<file path="src/rtl/rf_write_arbiter.sv">
// rf_write_arbiter: shares the single register-file write port among R
// requesters. Grants rotate round-robin. A requester that asserts req_lock
// with its request keeps the port for back-to-back writes. The winning
// write is registered and drives the register file write port one cycle
// after its grant.
//
// Optional build macro: RF_ZERO_REG_PROTECT_EN. When it is defined, a
// granted write to destination 0 never raises rf_we. This keeps register 0
// hardwired to zero.
module rf_write_arbiter #(
  parameter int N = 32,
  parameter int W = 32,
  parameter int R = 4
) (
  input  logic                      clk,
  input  logic                      rst,
  input  logic [R-1:0]              req,
  input  logic [R-1:0]              req_lock,
  input  logic [R*$clog2(W)-1:0]    req_dst,
  input  logic [R*N-1:0]            req_data,
  input  logic                      hold,
  output logic [R-1:0]              gnt,
  output logic                      rf_we,
  output logic [$clog2(W)-1:0]      rf_dst,
  output logic [N-1:0]              rf_din,
  output logic [$clog2(R)-1:0]      grant_id,
  output logic                      locked
);

  localparam int DW = $clog2(W);
  localparam int RW = $clog2(R);

  typedef enum logic {ARB, LOCKED} state_e;

  state_e          state_q, state_d;
  logic [RW-1:0]   ptr_q, ptr_d;
  logic [RW-1:0]   owner_q, owner_d;
  logic            rf_we_q;
  logic [DW-1:0]   rf_dst_q;
  logic [N-1:0]    rf_din_q;
  logic [RW-1:0]   grant_id_q;

  logic            found;
  logic [RW-1:0]   win;
  logic [RW-1:0]   idx;
  logic            gnt_vld;
  logic [RW-1:0]   sel;
  logic [DW-1:0]   sel_dst;
  logic [N-1:0]    sel_data;
  logic            wr_en;

  // Modulo-R increment. The wrap from R-1 to 0 is explicit so that a
  // non-power-of-two R also wraps correctly.
  function automatic logic [RW-1:0] inc_idx(input logic [RW-1:0] x);
    if (x == RW'(R - 1)) return '0;
    else                 return x + RW'(1);
  endfunction

  // Round-robin search: first requester at or after ptr, with wrap-around.
  always_comb begin
    found = 1'b0;
    win   = '0;
    idx   = ptr_q;
    for (int k = 0; k < R; k++) begin
      if (!found && req[idx]) begin
        found = 1'b1;
        win   = idx;
      end
      idx = inc_idx(idx);
    end
  end

  // Next-state logic and grant decode for the ARB/LOCKED controller.
  always_comb begin
    state_d = state_q;
    ptr_d   = ptr_q;
    owner_d = owner_q;
    gnt_vld = 1'b0;
    sel     = win;
    if (rst && !hold) begin
      case (state_q)
        ARB: begin
          if (found) begin
            gnt_vld = 1'b1;
            sel     = win;
            ptr_d   = inc_idx(win);
            if (req_lock[win]) begin
              owner_d = win;
              state_d = LOCKED;
            end
          end
        end
        LOCKED: begin
          // Only the owner is eligible. An idle owner gives up the lock
          // on the same edge, so others compete from the next cycle.
          sel = owner_q;
          if (req[owner_q]) begin
            gnt_vld = 1'b1;
            ptr_d   = inc_idx(owner_q);
            if (!req_lock[owner_q]) state_d = ARB;
          end else begin
            state_d = ARB;
          end
        end
        default: state_d = ARB;
      endcase
    end
    gnt      = gnt_vld ? (R'(1) << sel) : '0;
    sel_dst  = req_dst[sel*DW +: DW];
    sel_data = req_data[sel*N +: N];
`ifdef RF_ZERO_REG_PROTECT_EN
    wr_en    = gnt_vld && (sel_dst != '0);
`else
    wr_en    = gnt_vld;
`endif
  end

  // Controller state, pointer and registered write-port outputs.
  always_ff @(posedge clk or negedge rst) begin
    if (!rst) begin
      state_q    <= ARB;
      ptr_q      <= '0;
      owner_q    <= '0;
      rf_we_q    <= 1'b0;
      rf_dst_q   <= '0;
      rf_din_q   <= '0;
      grant_id_q <= '0;
    end else begin
      state_q <= state_d;
      ptr_q   <= ptr_d;
      owner_q <= owner_d;
      rf_we_q <= wr_en;
      if (wr_en) begin
        rf_dst_q <= sel_dst;
        rf_din_q <= sel_data;
      end
      if (gnt_vld) grant_id_q <= sel;
    end
  end

  assign rf_we    = rf_we_q;
  assign rf_dst   = rf_dst_q;
  assign rf_din   = rf_din_q;
  assign grant_id = grant_id_q;
  assign locked   = (state_q == LOCKED);

endmodule
</file>
<file path="config.mk">
export PLATFORM = ihp-sg13g2
export DESIGN_NAME = rf_write_arbiter
export DESIGN_NICKNAME = d
export VERILOG_FILES = /design/src/rtl/rf_write_arbiter.sv
export SDC_FILE = /design/constraint.sdc
export NUM_CORES = 1
export LEC_CHECK = 0
export BUFFER_PORTS_ARGS = -buffer_cell sg13g2_buf_1
export CAP_MARGIN = 20
export CORE_MARGIN = 24
export CORE_UTILIZATION = 46
export CTS_BUF_LIST = sg13g2_buf_8
export DETAILED_ROUTE_END_ITERATION = 12
export PLACE_DENSITY = 0.81
export SYNTH_ARGS = -nofsm -noshare
export SYNTH_HDL_FRONTEND = slang
export SYNTH_SLANG_ARGS = --single-unit
</file>
<file path="constraint.sdc">
create_clock -name clk -period 1.3 [get_ports clk]
set_input_delay 0.13 -clock clk [delete_from_list [all_inputs] [get_ports clk]]
set_output_delay 0.13 -clock clk [all_outputs]
set_load 0.02 [all_outputs]
</file>
==> Word-level counts from Yosys, hierarchy flattened <==
Cells that the tools add are included.
W data, S select, Z words.
{ "op_classes": {"addsub": 5, "multipliers": 1, "n_lt_le_gt_ge": 6, "eq_ne": 7, "shifts": 3, "n_mux": 42, "n_bitwise": 1, "n_reduce_logical": 10} }
{ "ops": {"columns": ["op", "n"], "rows": [
  ["$shiftx A128 B8 Y32", 1],
  ["$mux W2", 12],
  ["$shiftx A20 B6 Y5", 1],
  ["$lt A2 B3 Y1 const B", 6],
  ["$mux W1", 18],
  ["$bmux W1 S2", 7],
  ["$add A2 B1 Y2 const B", 5],
  ["$eq A2 B2 Y1 const B", 5],
  ["$pmux W2 S2", 2],
  ["$mul A2 B3 Y5 const B", 1],
  ["$logic_and A1 B1 Y1", 4],
  ["$logic_not A1 Y1", 4],
  ["$mux W4", 1],
  ["$pmux W1 S2", 2],
  ["$reduce_and A4 Y1", 1],
  ["$shl A1 B2 Y4 const A", 1],
  ["$reduce_and A3 Y1", 1],
  ["$ne A2 B1 Y1 const B", 1],
  ["$ne A2 B2 Y1 const B", 1],
  ["$not A1 Y1", 1]
]} }
{ "word_totals": {"ff_bits": 45, "inputBits": 159, "out_inout_bits": 45, "wordCells": 82} }

==> Logic depth before layout (Yosys ltp) <==
Gate-level depths: netlist of run 1.
{ "depth": {"ltp_word": 17, "mapped_depth": 10, "depth_no_buf": 7} }

==> Worst setup path after synthesis of run 1 <==
OpenSTA, ideal clock, no wires.
{ "synth_timing": {"path_kind": "reg2reg", "from": "reg state_q, in the netlist locked", "to": "reg rf_din_q[11], in the netlist rf_din[11]", "setup_time_ps": 131, "arrival_time_ps": 1151, "required_time_ps": 1169, "path_slack_ps": 19, "stages_incl_launch_ff": 10, "n_path_buf": 4, "period_less_slack_ps": 1281, "path_cell_list": "dfrbpq_1 buf_8 and2_1 buf_2 a22oi_1 a21o_1 buf_4 buf_4 nor4_1 a22oi_1"} }
{ "synth_via": {"elab_chain_cells": 4, "elab_cells_between_ends": 6} }
{ "synth_lines": {"columns": ["element", "line", "rtl"], "rows": [
  ["start: declaration", "35", "state_e state_q, state_d;"],
  ["start signal: assignment", "129", "state_q <= state_d;"],
  ["$not A1 Y1 (no source line)", null, null],
  ["$pmux W2 S2", "81", "case (state_q)"],
  ["$mux W2", "80", "if (rst && !hold) begin"],
  ["$shiftx A128 B8 Y32", "110", "sel_data = req_data[sel*N +: N];"],
  ["end signal: assignment", "135", "rf_din_q <= sel_data;"],
  ["end: declaration", "40", "logic [N-1:0] rf_din_q;"]
]} }
Several ways; a longest one is shown, not always the timed one.
A chain may end at the register's enable or synchronous reset.

==> Final worst setup path of run 1 <==
{ "layout_timing": {"from": "reg ptr_q[1]", "to": "out gnt[0]"} }
{ "layout_via": {"elab_chain_cells": 16, "elab_cells_between_ends": 38} }
{ "layout_lines": {"columns": ["element", "line", "rtl"], "rows": [
  ["start: declaration", "36", "logic [RW-1:0] ptr_q, ptr_d;"],
  ["start signal: assignment", "130", "ptr_q <= ptr_d;"],
  ["parallel branches: the longest is 15 deep, another holds $add A2 B1 Y2", null, null],
  ["$mux W4 *", "108", "gnt = gnt_vld ? (R'(1) << sel) : '0;"],
  ["end: declaration", "22", "output logic [R-1:0] gnt,"]
]} }
Every way passes the cells marked *. The select of a mux whose other input is x is not followed.

==> results of run 1 <==
where the power goes:
part	total [mW]	internal, mW	switching (mW)
registers	2.94	2.72	0.221
logic	4.55	2.20	2.36
clock network	0.893	0.516	0.377
total	8.38	5.43	2.96
cells in the mapped netlist:
| master | number |
|---|---|
| sg13g2_a21o_1 | 8 |
| sg13g2_a21oi_1 | 16 |
| sg13g2_a21oi_2 | 1 |
| sg13g2_a221oi_1 | 48 |
| sg13g2_a22oi_1 | 69 |
| sg13g2_and2_1 | 27 |
| sg13g2_and3_2 | 1 |
| sg13g2_buf_1 | 12 |
| sg13g2_buf_2 | 17 |
| sg13g2_buf_4 | 13 |
| sg13g2_buf_8 | 5 |
| sg13g2_dfrbpq_1 | 45 |
| sg13g2_inv_1 | 46 |
| sg13g2_mux2_1 | 67 |
| sg13g2_nand2_1 | 14 |
| sg13g2_nand2_2 | 1 |
| sg13g2_nand2b_1 | 7 |
| sg13g2_nand3_1 | 13 |
| sg13g2_nand3b_1 | 3 |
| sg13g2_nor2_1 | 9 |
| sg13g2_nor2_2 | 5 |
| sg13g2_nor2b_1 | 3 |
| sg13g2_nor2b_2 | 1 |
| sg13g2_nor3_1 | 1 |
| sg13g2_nor3_2 | 1 |
| sg13g2_nor4_1 | 6 |
| sg13g2_o21ai_1 | 14 |
| sg13g2_or2_1 | 7 |
| sg13g2_xnor2_1 | 1 |
state kept, by name (all words and copies together), names as in the netlist:
name and count:
grant_id 2, owner_q 2, rf_din 32, rf_we 1, locked 1, ptr_q 2
rf_dst 5
repair_timing:
action                                 in CTS  in global routing
pin swaps                                  18                 47
setup endpoints to repair                  33                 43
setup buffers                               9                  6
resized for setup                          25                 15
endpoints found under the hold margin       0                  0
worst max-delay path: cells and delay by family (launching register included):
| family | cells | cell delay (ns) |
|---|---|---|
| compound gates | 3 | 0.40 |
| buf+inv | 2 | 0.19 |
| flops | 1 | 0.20 |
| simple gates | 2 | 0.25 |
routing by layer:
layer	GRT usage	vias to the layer above
Metal1	-	2316
Metal2	0.2654	2195
Metal3	0.1523	272
Metal4	0.005703	0
Metal5	0	-
metrics by stage:
step | area (sq um) | cells | hold slack [ns]
final | 9473 | 734 | 0.1613
after global routing | 9473 | 734 | 0.1517
after floorplan | 6973 | 461 | 0.2270
after global placement | 8883 | 710 | 0.2716
after CTS | 9321 | 731 | 0.1467
after detailed placement | 8883 | 710 | 0.2897
how the worst min path moves through the flow:
| stage | endpoint | slack, ns | cells after the start | start |
|---|---|---|---|---|
| finish | rf_dst[2]$_DFFE_PN0P_ | 0.16 | 3 | req_dst[2] |
| global placement | grant_id[1]$_DFFE_PN0P_ | 0.27 | 2 | grant_id[1]$_DFFE_PN0P_ |
| CTS | rf_din[18]$_DFFE_PN0P_ | 0.15 | 3 | req_data[18] |
| floorplan | grant_id[0]$_DFFE_PN0P_ | 0.23 | 0 | rst |
| detailed placement | rf_din[29]$_DFFE_PN0P_ | 0.29 | 2 | rf_din[29]$_DFFE_PN0P_ |
| global route | rf_dst[2]$_DFFE_PN0P_ | 0.15 | 3 | req_dst[2] |
layout make-up:
class	instances	area share
Inverter	46	0.02662
Multi-Input combinational cell	323	0.4214
Clock buffer	9	0.02241
Sequential cell	45	0.2331
Clock inverter	3	0.001724
Timing Repair Buffer	308	0.2948
cells in the final DEF (no fill, tap or decap), drive strengths merged, types with 6 or more instances in the layout:
cell    instances
buf           317
a22oi          69
mux2           67
inv            49
a221oi         48
dfrbpq         45
and2           27
a21oi          17
nand2          15
o21ai          14
nor2           14
nand3          13
a21o            8
or2             7
nand2b          7
nor4            6
cells by family after synthesis:
| kind of cell | share of synthesized area |
|---|---|
| buf+inv | 0.1145 |
| xor+xnor | 0.002082 |
| compound gates | 0.2631 |
| flops | 0.3163 |
| mux | 0.1744 |
| simple gates | 0.1296 |
==> impl_metrics.ini, run 1 <==
[timing]
post-route-worst-setup-slack_ns = -0.05767
grt_setup_unrepaired = yes
fin_worst_skew_ns = 0.003809
setup_viol = 20
final_max_slew_viol_count = 0
finalCritPeriodShare = 1.044
drv_fanout = 0
slew_at_the_pin_closest_to_its_max_slew_limit_ns = 0.2318
slew-limit-headroom = 0.9076
timing.final.hold_violations = 0
fmax_mhz = 736.6
layout_min_cycle_time_ns = 1.358
finalSetupTns_ns = -0.6730

[grt]
grt_usage = 0.1025
grt_pass1_wl_um = 33690
largest_net_degree_at_the_start_of_global_routing = 9
initial_antenna_violation_count = 0
grt_pass1_vias = 4777
grt_overflow_total = 0

[clock_tree]
clock_tree.buffer_depth = 2
cts_num_sinks = 45
clk_latency_ns = 0.17
worst_path_clk_slew_ns = 0.03
tritoncts = built
cts_max_level = 3
tritoncts.num_buffers = 9
cts.root.buffer_cell = sg13g2_buf_8
cts_hold_buf = 0

[yosys]
synth_fp_nets = 620
synth_top_cell_area_share = 0.3163
synth_cells = 461
synth_seq_area_share = 0.3163
ys_types = 29
ys_warn_count = 1
synth_area_leader_cell = sg13g2_dfrbpq_1
synthesis.area_per_instance_sq_um = 15.13
synth.area.top_cells = sg13g2_dfrbpq_1 32%, sg13g2_mux2_1 17%, sg13g2_a22oi_1 11%
synth.cell_area_sq_um = 6973
ys_seq_elements = 45

[placed_design]
half_perimeter_wire_length_after_detailed_placement_um = 19560
buffer_ports.inserted = 203
detailedPlace.worstSlack_ns = -0.1130
gp_routability_congestion = 0.6013

[floorplanning]
fp.dieArea_sq_um = 29280
boundaryPins = 204
floorplan.rows = 31
dieHeight_um = 171.1
die_w_um = 171.1
core_area_sq_um = 14400
effective_utilization_at_floorplan = 0.4842
number_of_tap_cells_inserted = 0

[layout]
layout_cell_share_with_drive_strength_beyond_1 = 0.1090
combined_area_of_the_multi_input_logic_cells_sq_um = 3992
layout.filler_cells = 718
ff_latch_area_sq_um = 2208
antenna_cells = 0
area_growth_syn_to_layout_pct = 35.86
final_core_utilization = 0.6579
finalNetCount = 892

[worst_setup_path]
timing.critical_path.slowest_cell_delay_ns = 0.20
worst_ep_arrival_time_ns = 1.23
required_ns = 1.17
worst_r2r_endpoint = rf_din[6]$_DFFE_PN0P_
crit_path_end = gnt[0]
capturing_element_type_of_the_critical_path = output port
timing.reg2reg.setup_slack_ns = -0.05
critPathKind = register to output port
worst-r2r-cell-count = 9
worstSetupStartpointType = register
crit_path_start = ptr_q[1]$_DFFE_PN0P_
critical_path.slowest_cell = sg13g2_dfrbpq_2
crit_path_max_fanout = 6
crit-reg2reg-launch = ptr_q[1]$_DFFE_PN0P_
critical_path.cell_chain = or2_1 -> a21oi_2 -> o21ai_1 -> o21ai_1 -> buf_8 -> and2_2 -> buf_8

[route]
drt-initial-drc-count = 392
routedWlPerCell_um = 31.95
drcViolationCount = 0
drtAntennaViolNets = 0
wl_um = 23450
post_drt_via_cell_ratio = 6.516
metal3WireLength_um = 9937
routedLengthmetal2_um = 11790
top_layer = Metal4
detailroute.wirelength.metal4_um = 1724
dr.pass1.iters = 5
num_vias = 4783

[run_status]
outcome = finished, violations left
violations = setup timing

[run]
reported_max_cap_violation_count = 0

[pwr]
power_density_nw_per_um2 = 885.1
total_power_mw = 8.385
p_leak_nw = 378.3
vdd.ir_drop.worst_mv = 26.06

[hold_path]
hold_crit_class = primary input to register
Power figures use the tool's default switching activity.
==> inputs of run 2 (changes only) <==
- CORE_UTILIZATION: 46 -> 45
- CTS_BUF_LIST: sg13g2_buf_8 -> default
- PLACE_DENSITY: 0.81 -> 0.79
==> run 2 against run 1 <==
The flow still finishes with violations (setup timing). Combinational power increased by 0.9%. Fmax shrank 5.7%. Final cell count increased by 2.2%. Die area rose by 1.6%. Critical path type is now register to register. Sequential power is essentially flat. Worst hold slack lost 0.068 ns.
==> impl_metrics.ini, run 2 (synthesis gave the netlist of run 1 again) <==
[run_status]
outcome = finished, violations left
violations = setup timing

[placed_design]
gp_routability_congestion = 0.5858
detailedPlace.worstSlack_ns = -0.08372
half_perimeter_wire_length_after_detailed_placement_um = 19710
buffer_ports.inserted = 203
placedInstanceArea_sq_um = 8911

[route]
dr.pass1.iters = 5
wl_um = 23470
drcViolationCount = 0
drt-initial-drc-count = 392
routedWlPerCell_um = 31.29
post_drt_via_cell_ratio = 6.453
num_vias = 4840
drtAntennaViolNets = 0

[clock_tree]
tritoncts.num_buffers = 9
cts_max_level = 3
tritoncts = built
worst_path_clk_slew_ns = 0.05
cts_num_sinks = 45
clk_latency_ns = 0.23
clock_tree.buffer_depth = 2
cts.root.buffer_cell = sg13g2_buf_4

[floorplanning]
dieHeight_um = 172.5
number_of_tap_cells_inserted = 0
floorplan.rows = 32
boundaryPins = 204
core_area_sq_um = 15040
die_w_um = 172.5
effective_utilization_at_floorplan = 0.4637
fp.dieArea_sq_um = 29750

[layout]
finalNetCount = 908
largest_register_ff_count = 32
design_area_sq_um = 9571
layout.filler_cells = 808
area_growth_syn_to_layout_pct = 37.26
combined_area_of_the_multi_input_logic_cells_sq_um = 4030
ff_latch_area_sq_um = 2212
most-common-layout-cells = 270 x sg13g2_buf_1, 69 x sg13g2_a22oi_1, 66 x sg13g2_mux2_1, 48 x sg13g2_inv_1, 48 x sg13g2_a221oi_1
antenna_cells = 0
final_core_utilization = 0.6365
layout_cell_share_with_drive_strength_beyond_1 = 0.1173
final_common_cell = sg13g2_buf_1

[timing]
drv_fanout = 0
timing.final.hold_violations = 0
finalCritPeriodShare = 1.108
grt_setup_unrepaired = yes
slew_at_the_pin_closest_to_its_max_slew_limit_ns = 0.2721
post-route-worst-setup-slack_ns = -0.1405
fin_worst_skew_ns = 0.004796
slew-limit-headroom = 0.8915
hold-worst-slack_ns = 0.09383
finalSetupTns_ns = -3.159
layout_min_cycle_time_ns = 1.440
final_max_slew_viol_count = 0
fmax_mhz = 694.2
setup_viol = 38

[worst_setup_path]
crit_path_start = ptr_q[1]$_DFFE_PN0P_
worst_r2r_endpoint = owner_q[1]$_DFFE_PN0P_
worstSetupStartpointType = register
critPathKind = register to register
worst_ep_arrival_time_ns = 1.56
capturing_element_type_of_the_critical_path = register
crit_path_max_fanout = 7
crit-reg2reg-launch = ptr_q[1]$_DFFE_PN0P_
required_ns = 1.42
worst-r2r-cell-count = 8
timing.reg2reg.setup_slack_ns = -0.14
crit_path_end = owner_q[1]$_DFFE_PN0P_

[grt]
grt_pass1_vias = 4776
grt_util_metal2 = 0.2634
grt_overflow_total = 0
largest_net_degree_at_the_start_of_global_routing = 9
grt_usage = 0.1016
grt.metal4_usage = 0.004291
globalRoute.busiestLayer = Metal2
grt_pass1_wl_um = 33760
use_metal3 = 0.1518
initial_antenna_violation_count = 0

[pwr]
vdd.ir_drop.worst_mv = 25.64
p_leak_nw = 402.1
power_density_nw_per_um2 = 849.6

[run]
reported_max_cap_violation_count = 0

[hold_path]
hold_crit_class = primary input to register
-- run 2: final cells by class --
type                    instances  share of cell area
repair buffers                324              0.3062
clock buffers                   9             0.01365
clock inverters                 3            0.001706
inverters                      46             0.02635
multi-input cells             323              0.4210
flip-flops and latches         45              0.2311
-- run 2: power breakdown --
group / internal (mW) / total [mW] / switching (mW)
registers: 2.71 / 2.95 / 0.232
logic: 2.20 / 4.59 / 2.39
clock network: 0.262 / 0.593 / 0.331
-- run 2: what timing repair did --
item,CTS,global route
endpoints found under the setup margin,34,48
pin swaps,23,28
endpoints found under the hold margin,0,0
setup buffers,10,15
gates resized for setup,25,29
hold buffers,0,0
-- run 2: metrics by stage --
| step | power [mW] | std cells |
|---|---|---|
| 3_5_place_dp | 7.084 | 719 |
| 5_1_grt | 8.593 | 750 |
| 2_1_floorplan | 5.662 | 461 |
| 6_report | 8.132 | 750 |
| 4_1_cts | 7.884 | 741 |
| 3_3_place_gp | 6.949 | 719 |
-- run 2: how the worst min path moves through the flow --
stage	from	end	slack, ns	cells after the start
floorplan	rst	grant_id[0]$_DFFE_PN0P_	0.23	0
global placement	rf_din[26]$_DFFE_PN0P_	rf_din[26]$_DFFE_PN0P_	0.28	2
detailed placement	grant_id[0]$_DFFE_PN0P_	grant_id[0]$_DFFE_PN0P_	0.29	2
CTS	req_data[20]	rf_din[20]$_DFFE_PN0P_	0.08	3
global route	req_data[18]	rf_din[18]$_DFFE_PN0P_	0.08	3
finish	req_data[20]	rf_din[20]$_DFFE_PN0P_	0.09	3
-- run 2: critical path, cell delays in order (launching register included) --
cell,delay (ns)
sg13g2_dfrbpq_2,0.22
sg13g2_nand3b_1,0.12
sg13g2_a21oi_2,0.12
sg13g2_or2_1,0.16
sg13g2_buf_2,0.12
sg13g2_buf_8,0.09
sg13g2_mux2_1,0.17
sg13g2_a22oi_1,0.13
sg13g2_mux2_1,0.19
-- run 2: metal layers --
layer,up-vias,wire length (um)
Metal2,2219,11710
Metal1,2346,-
Metal5,-,13
Metal3,273,9940
Metal4,2,1797
==> inputs of run 3 (changes only) <==
- CORE_UTILIZATION: 45 -> 50
- PLACE_DENSITY: 0.79 -> 0.83
- clock period: 1.3 -> 1.5 ns (I/O delays scaled with it)
==> run 3 against run 2 <==
The flow still finishes with violations (setup timing). Die area decreased by 7.3%. Via count decreased by 0.33%. Global-route usage increased by 0.91 points. Clock power decreased by 13%. Register-to-register slack improved by 0.18 ns. Non-clock buffer count decreased by 30. Flip-flop and latch count unchanged. Critical path type is now register to output port. Worst setup slack improved by 0.14 ns. Largest power group unchanged. Largest cell class unchanged.
==> impl_metrics.ini, run 3 (synthesis gave the netlist of run 1 again) <==
[worst_setup_path]
critical_path.cell_chain = nand2b_1 -> nand3_1 -> o21ai_1 -> o21ai_1 -> buf_8 -> and2_2 -> buf_8
critical_path.slowest_cell = sg13g2_dfrbpq_2
worst_r2r_endpoint = rf_din[21]$_DFFE_PN0P_
timing.reg2reg.setup_slack_ns = 0.04
critPathKind = register to output port
crit-reg2reg-launch = ptr_q[1]$_DFFE_PN0P_
worst_ep_arrival_time_ns = 1.35
required_ns = 1.35
timing.critical_path.slowest_cell_delay_ns = 0.23
crit_path_max_fanout = 7
capturing_element_type_of_the_critical_path = output port
worstSetupStartpointType = register
worst-r2r-cell-count = 9

[hold_path]
min_to = rf_din[0]$_DFFE_PN0P_
hold_crit_class = primary input to register
hold_path.startpoint = req_data[0]
hold_path_depth = 3

[timing]
setup_viol = 1
finalCritPeriodShare = 1.003
slew-limit-headroom = 0.8916
slew_at_the_pin_closest_to_its_max_slew_limit_ns = 0.2718
drv_fanout = 0
post-route-worst-setup-slack_ns = -0.004614
timing.final.hold_violations = 0
grt_setup_unrepaired = yes
fmax_mhz = 664.6
layout_min_cycle_time_ns = 1.505
final_max_slew_viol_count = 0
fin_worst_skew_ns = 0.01151

[layout]
area_growth_syn_to_layout_pct = 28.57
final_common_cell = sg13g2_buf_1
design_area_sq_um = 8965
layout_cell_share_with_drive_strength_beyond_1 = 0.08750
largest_register_ff_count = 32
finalNetCount = 878
antenna_cells = 0
most-common-layout-cells = 259 x sg13g2_buf_1, 69 x sg13g2_a22oi_1, 66 x sg13g2_mux2_1, 49 x sg13g2_inv_1, 48 x sg13g2_a221oi_1

[clock_tree]
clock_tree.buffer_depth = 2
tritoncts = built
cts.root.buffer_cell = sg13g2_buf_4
tritoncts.num_buffers = 9
cts_hold_buf = 0
clk_latency_ns = 0.24
worst_path_clk_slew_ns = 0.05
cts_max_level = 3
cts_num_sinks = 45

[pwr]
internal_power_mw = 4.167
combinationalPowerShare = 0.537
p_leak_nw = 329.2
clkPwrFrac = 0.077
switching_power_mw = 2.493
total_power_mw = 6.660
power_density_nw_per_um2 = 742.9
power.share.switching = 0.3743
sequentialPowerShare = 0.386
vdd.ir_drop.worst_mv = 9.470

[route]
drt-initial-drc-count = 467
num_vias = 4824
post_drt_via_cell_ratio = 6.700
wl_um = 23620
dr.pass1.iters = 4
drcViolationCount = 0
routedWlPerCell_um = 32.80
drtAntennaViolNets = 0

[floorplanning]
boundaryPins = 204
dieHeight_um = 166.1
floorplan.rows = 30
die_w_um = 166.1
core_area_sq_um = 13390
number_of_tap_cells_inserted = 0
fp.dieArea_sq_um = 27590
effective_utilization_at_floorplan = 0.5207

[placed_design]
buffer_ports.inserted = 203
gp_routability_congestion = 0.6148
placedInstanceArea_sq_um = 8613
half_perimeter_wire_length_after_detailed_placement_um = 19610

[run]
reported_max_cap_violation_count = 0

[grt]
grt_overflow_total = 0
grt_pass1_wl_um = 34830
grt_usage = 0.1107
largest_net_degree_at_the_start_of_global_routing = 9
grt_pass1_vias = 4733
initial_antenna_violation_count = 0

[run_status]
violations = setup timing
outcome = finished, violations left
==> run 3: how the worst max path moves through the flow <==
stage	from	to	cells after the start
2_1_floorplan	locked$_DFFE_PN0P_	rf_din[11]$_DFFE_PN0P_	9
3_3_place_gp	req[3]	rf_din[17]$_DFFE_PN0P_	9
3_5_place_dp	req[1]	grant_id[1]$_DFFE_PN0P_	10
4_1_cts	ptr_q[0]$_DFFE_PN0P_	gnt[1]	7
5_1_grt	ptr_q[1]$_DFFE_PN0P_	gnt[0]	7
6_report	ptr_q[1]$_DFFE_PN0P_	gnt[0]	7
==> run 3: final cells by class <==
type / count / area (sq um)
Clock inverter: 3 / 16.33
Inverter: 46 / 250.4
Clock buffer: 9 / 130.6
Multi-Input combinational cell: 323 / 3983
Fill cell: 694 / 4425
Sequential cell: 45 / 2210
Timing Repair Buffer: 294 / 2375
==> run 3: metal layers <==
metal | GRT usage | share of wire | vias to the layer above | routed length [um]
Metal2 | 0.2791 | 0.49 | 2194 | 11580
Metal4 | 0.01057 | 0.079 | 4 | 1857
Metal3 | 0.1671 | 0.43 | 338 | 10170
Metal5 | 0 | 0.00021 | - | 5
Metal1 | - | - | 2288 | -
==> run 3: power groups by stage <==
stage	Clock [mW]	Combinational (mW)	Sequential [mW]
final	0.514	3.58	2.57
after global routing	0.576	3.84	2.61
after CTS	0.524	3.42	2.56
after detailed placement	0	3.37	2.58
after global placement	0	3.25	2.55
after floorplan	0	2.11	2.80
==> run 3: timing repair <==
item / in CTS / in global routing
setup endpoints to repair: 8 / 27
pin swaps: 1 / 9
gates resized for setup: 7 / 20
setup buffers: 7 / 6
==> run 3: worst max-delay path, delay by kind of cell (launching register included) <==
kind	cells	cell delay (ns)
DFF	1	0.23
and+or+nand+nor	3	0.32
AOI/OAI and AO/OA	2	0.37
buffers and inverters	2	0.19
==> run 3: metrics by stage <==
stage          setup slack, ns  utilization  setup TNS (ns)  cells  hold WS [ns]
2_1_floorplan           0.2188            -               0    461        0.2470
3_3_place_gp           0.06931       0.6427               0    694        0.2730
3_5_place_dp          -0.05417       0.6432         -0.2672    695        0.2897
4_1_cts              0.0005257       0.6592               0    714       0.09831
5_1_grt               -0.08565       0.6695         -0.5408    720       0.08405
6_report             -0.004614       0.6695       -0.004614    720        0.1131
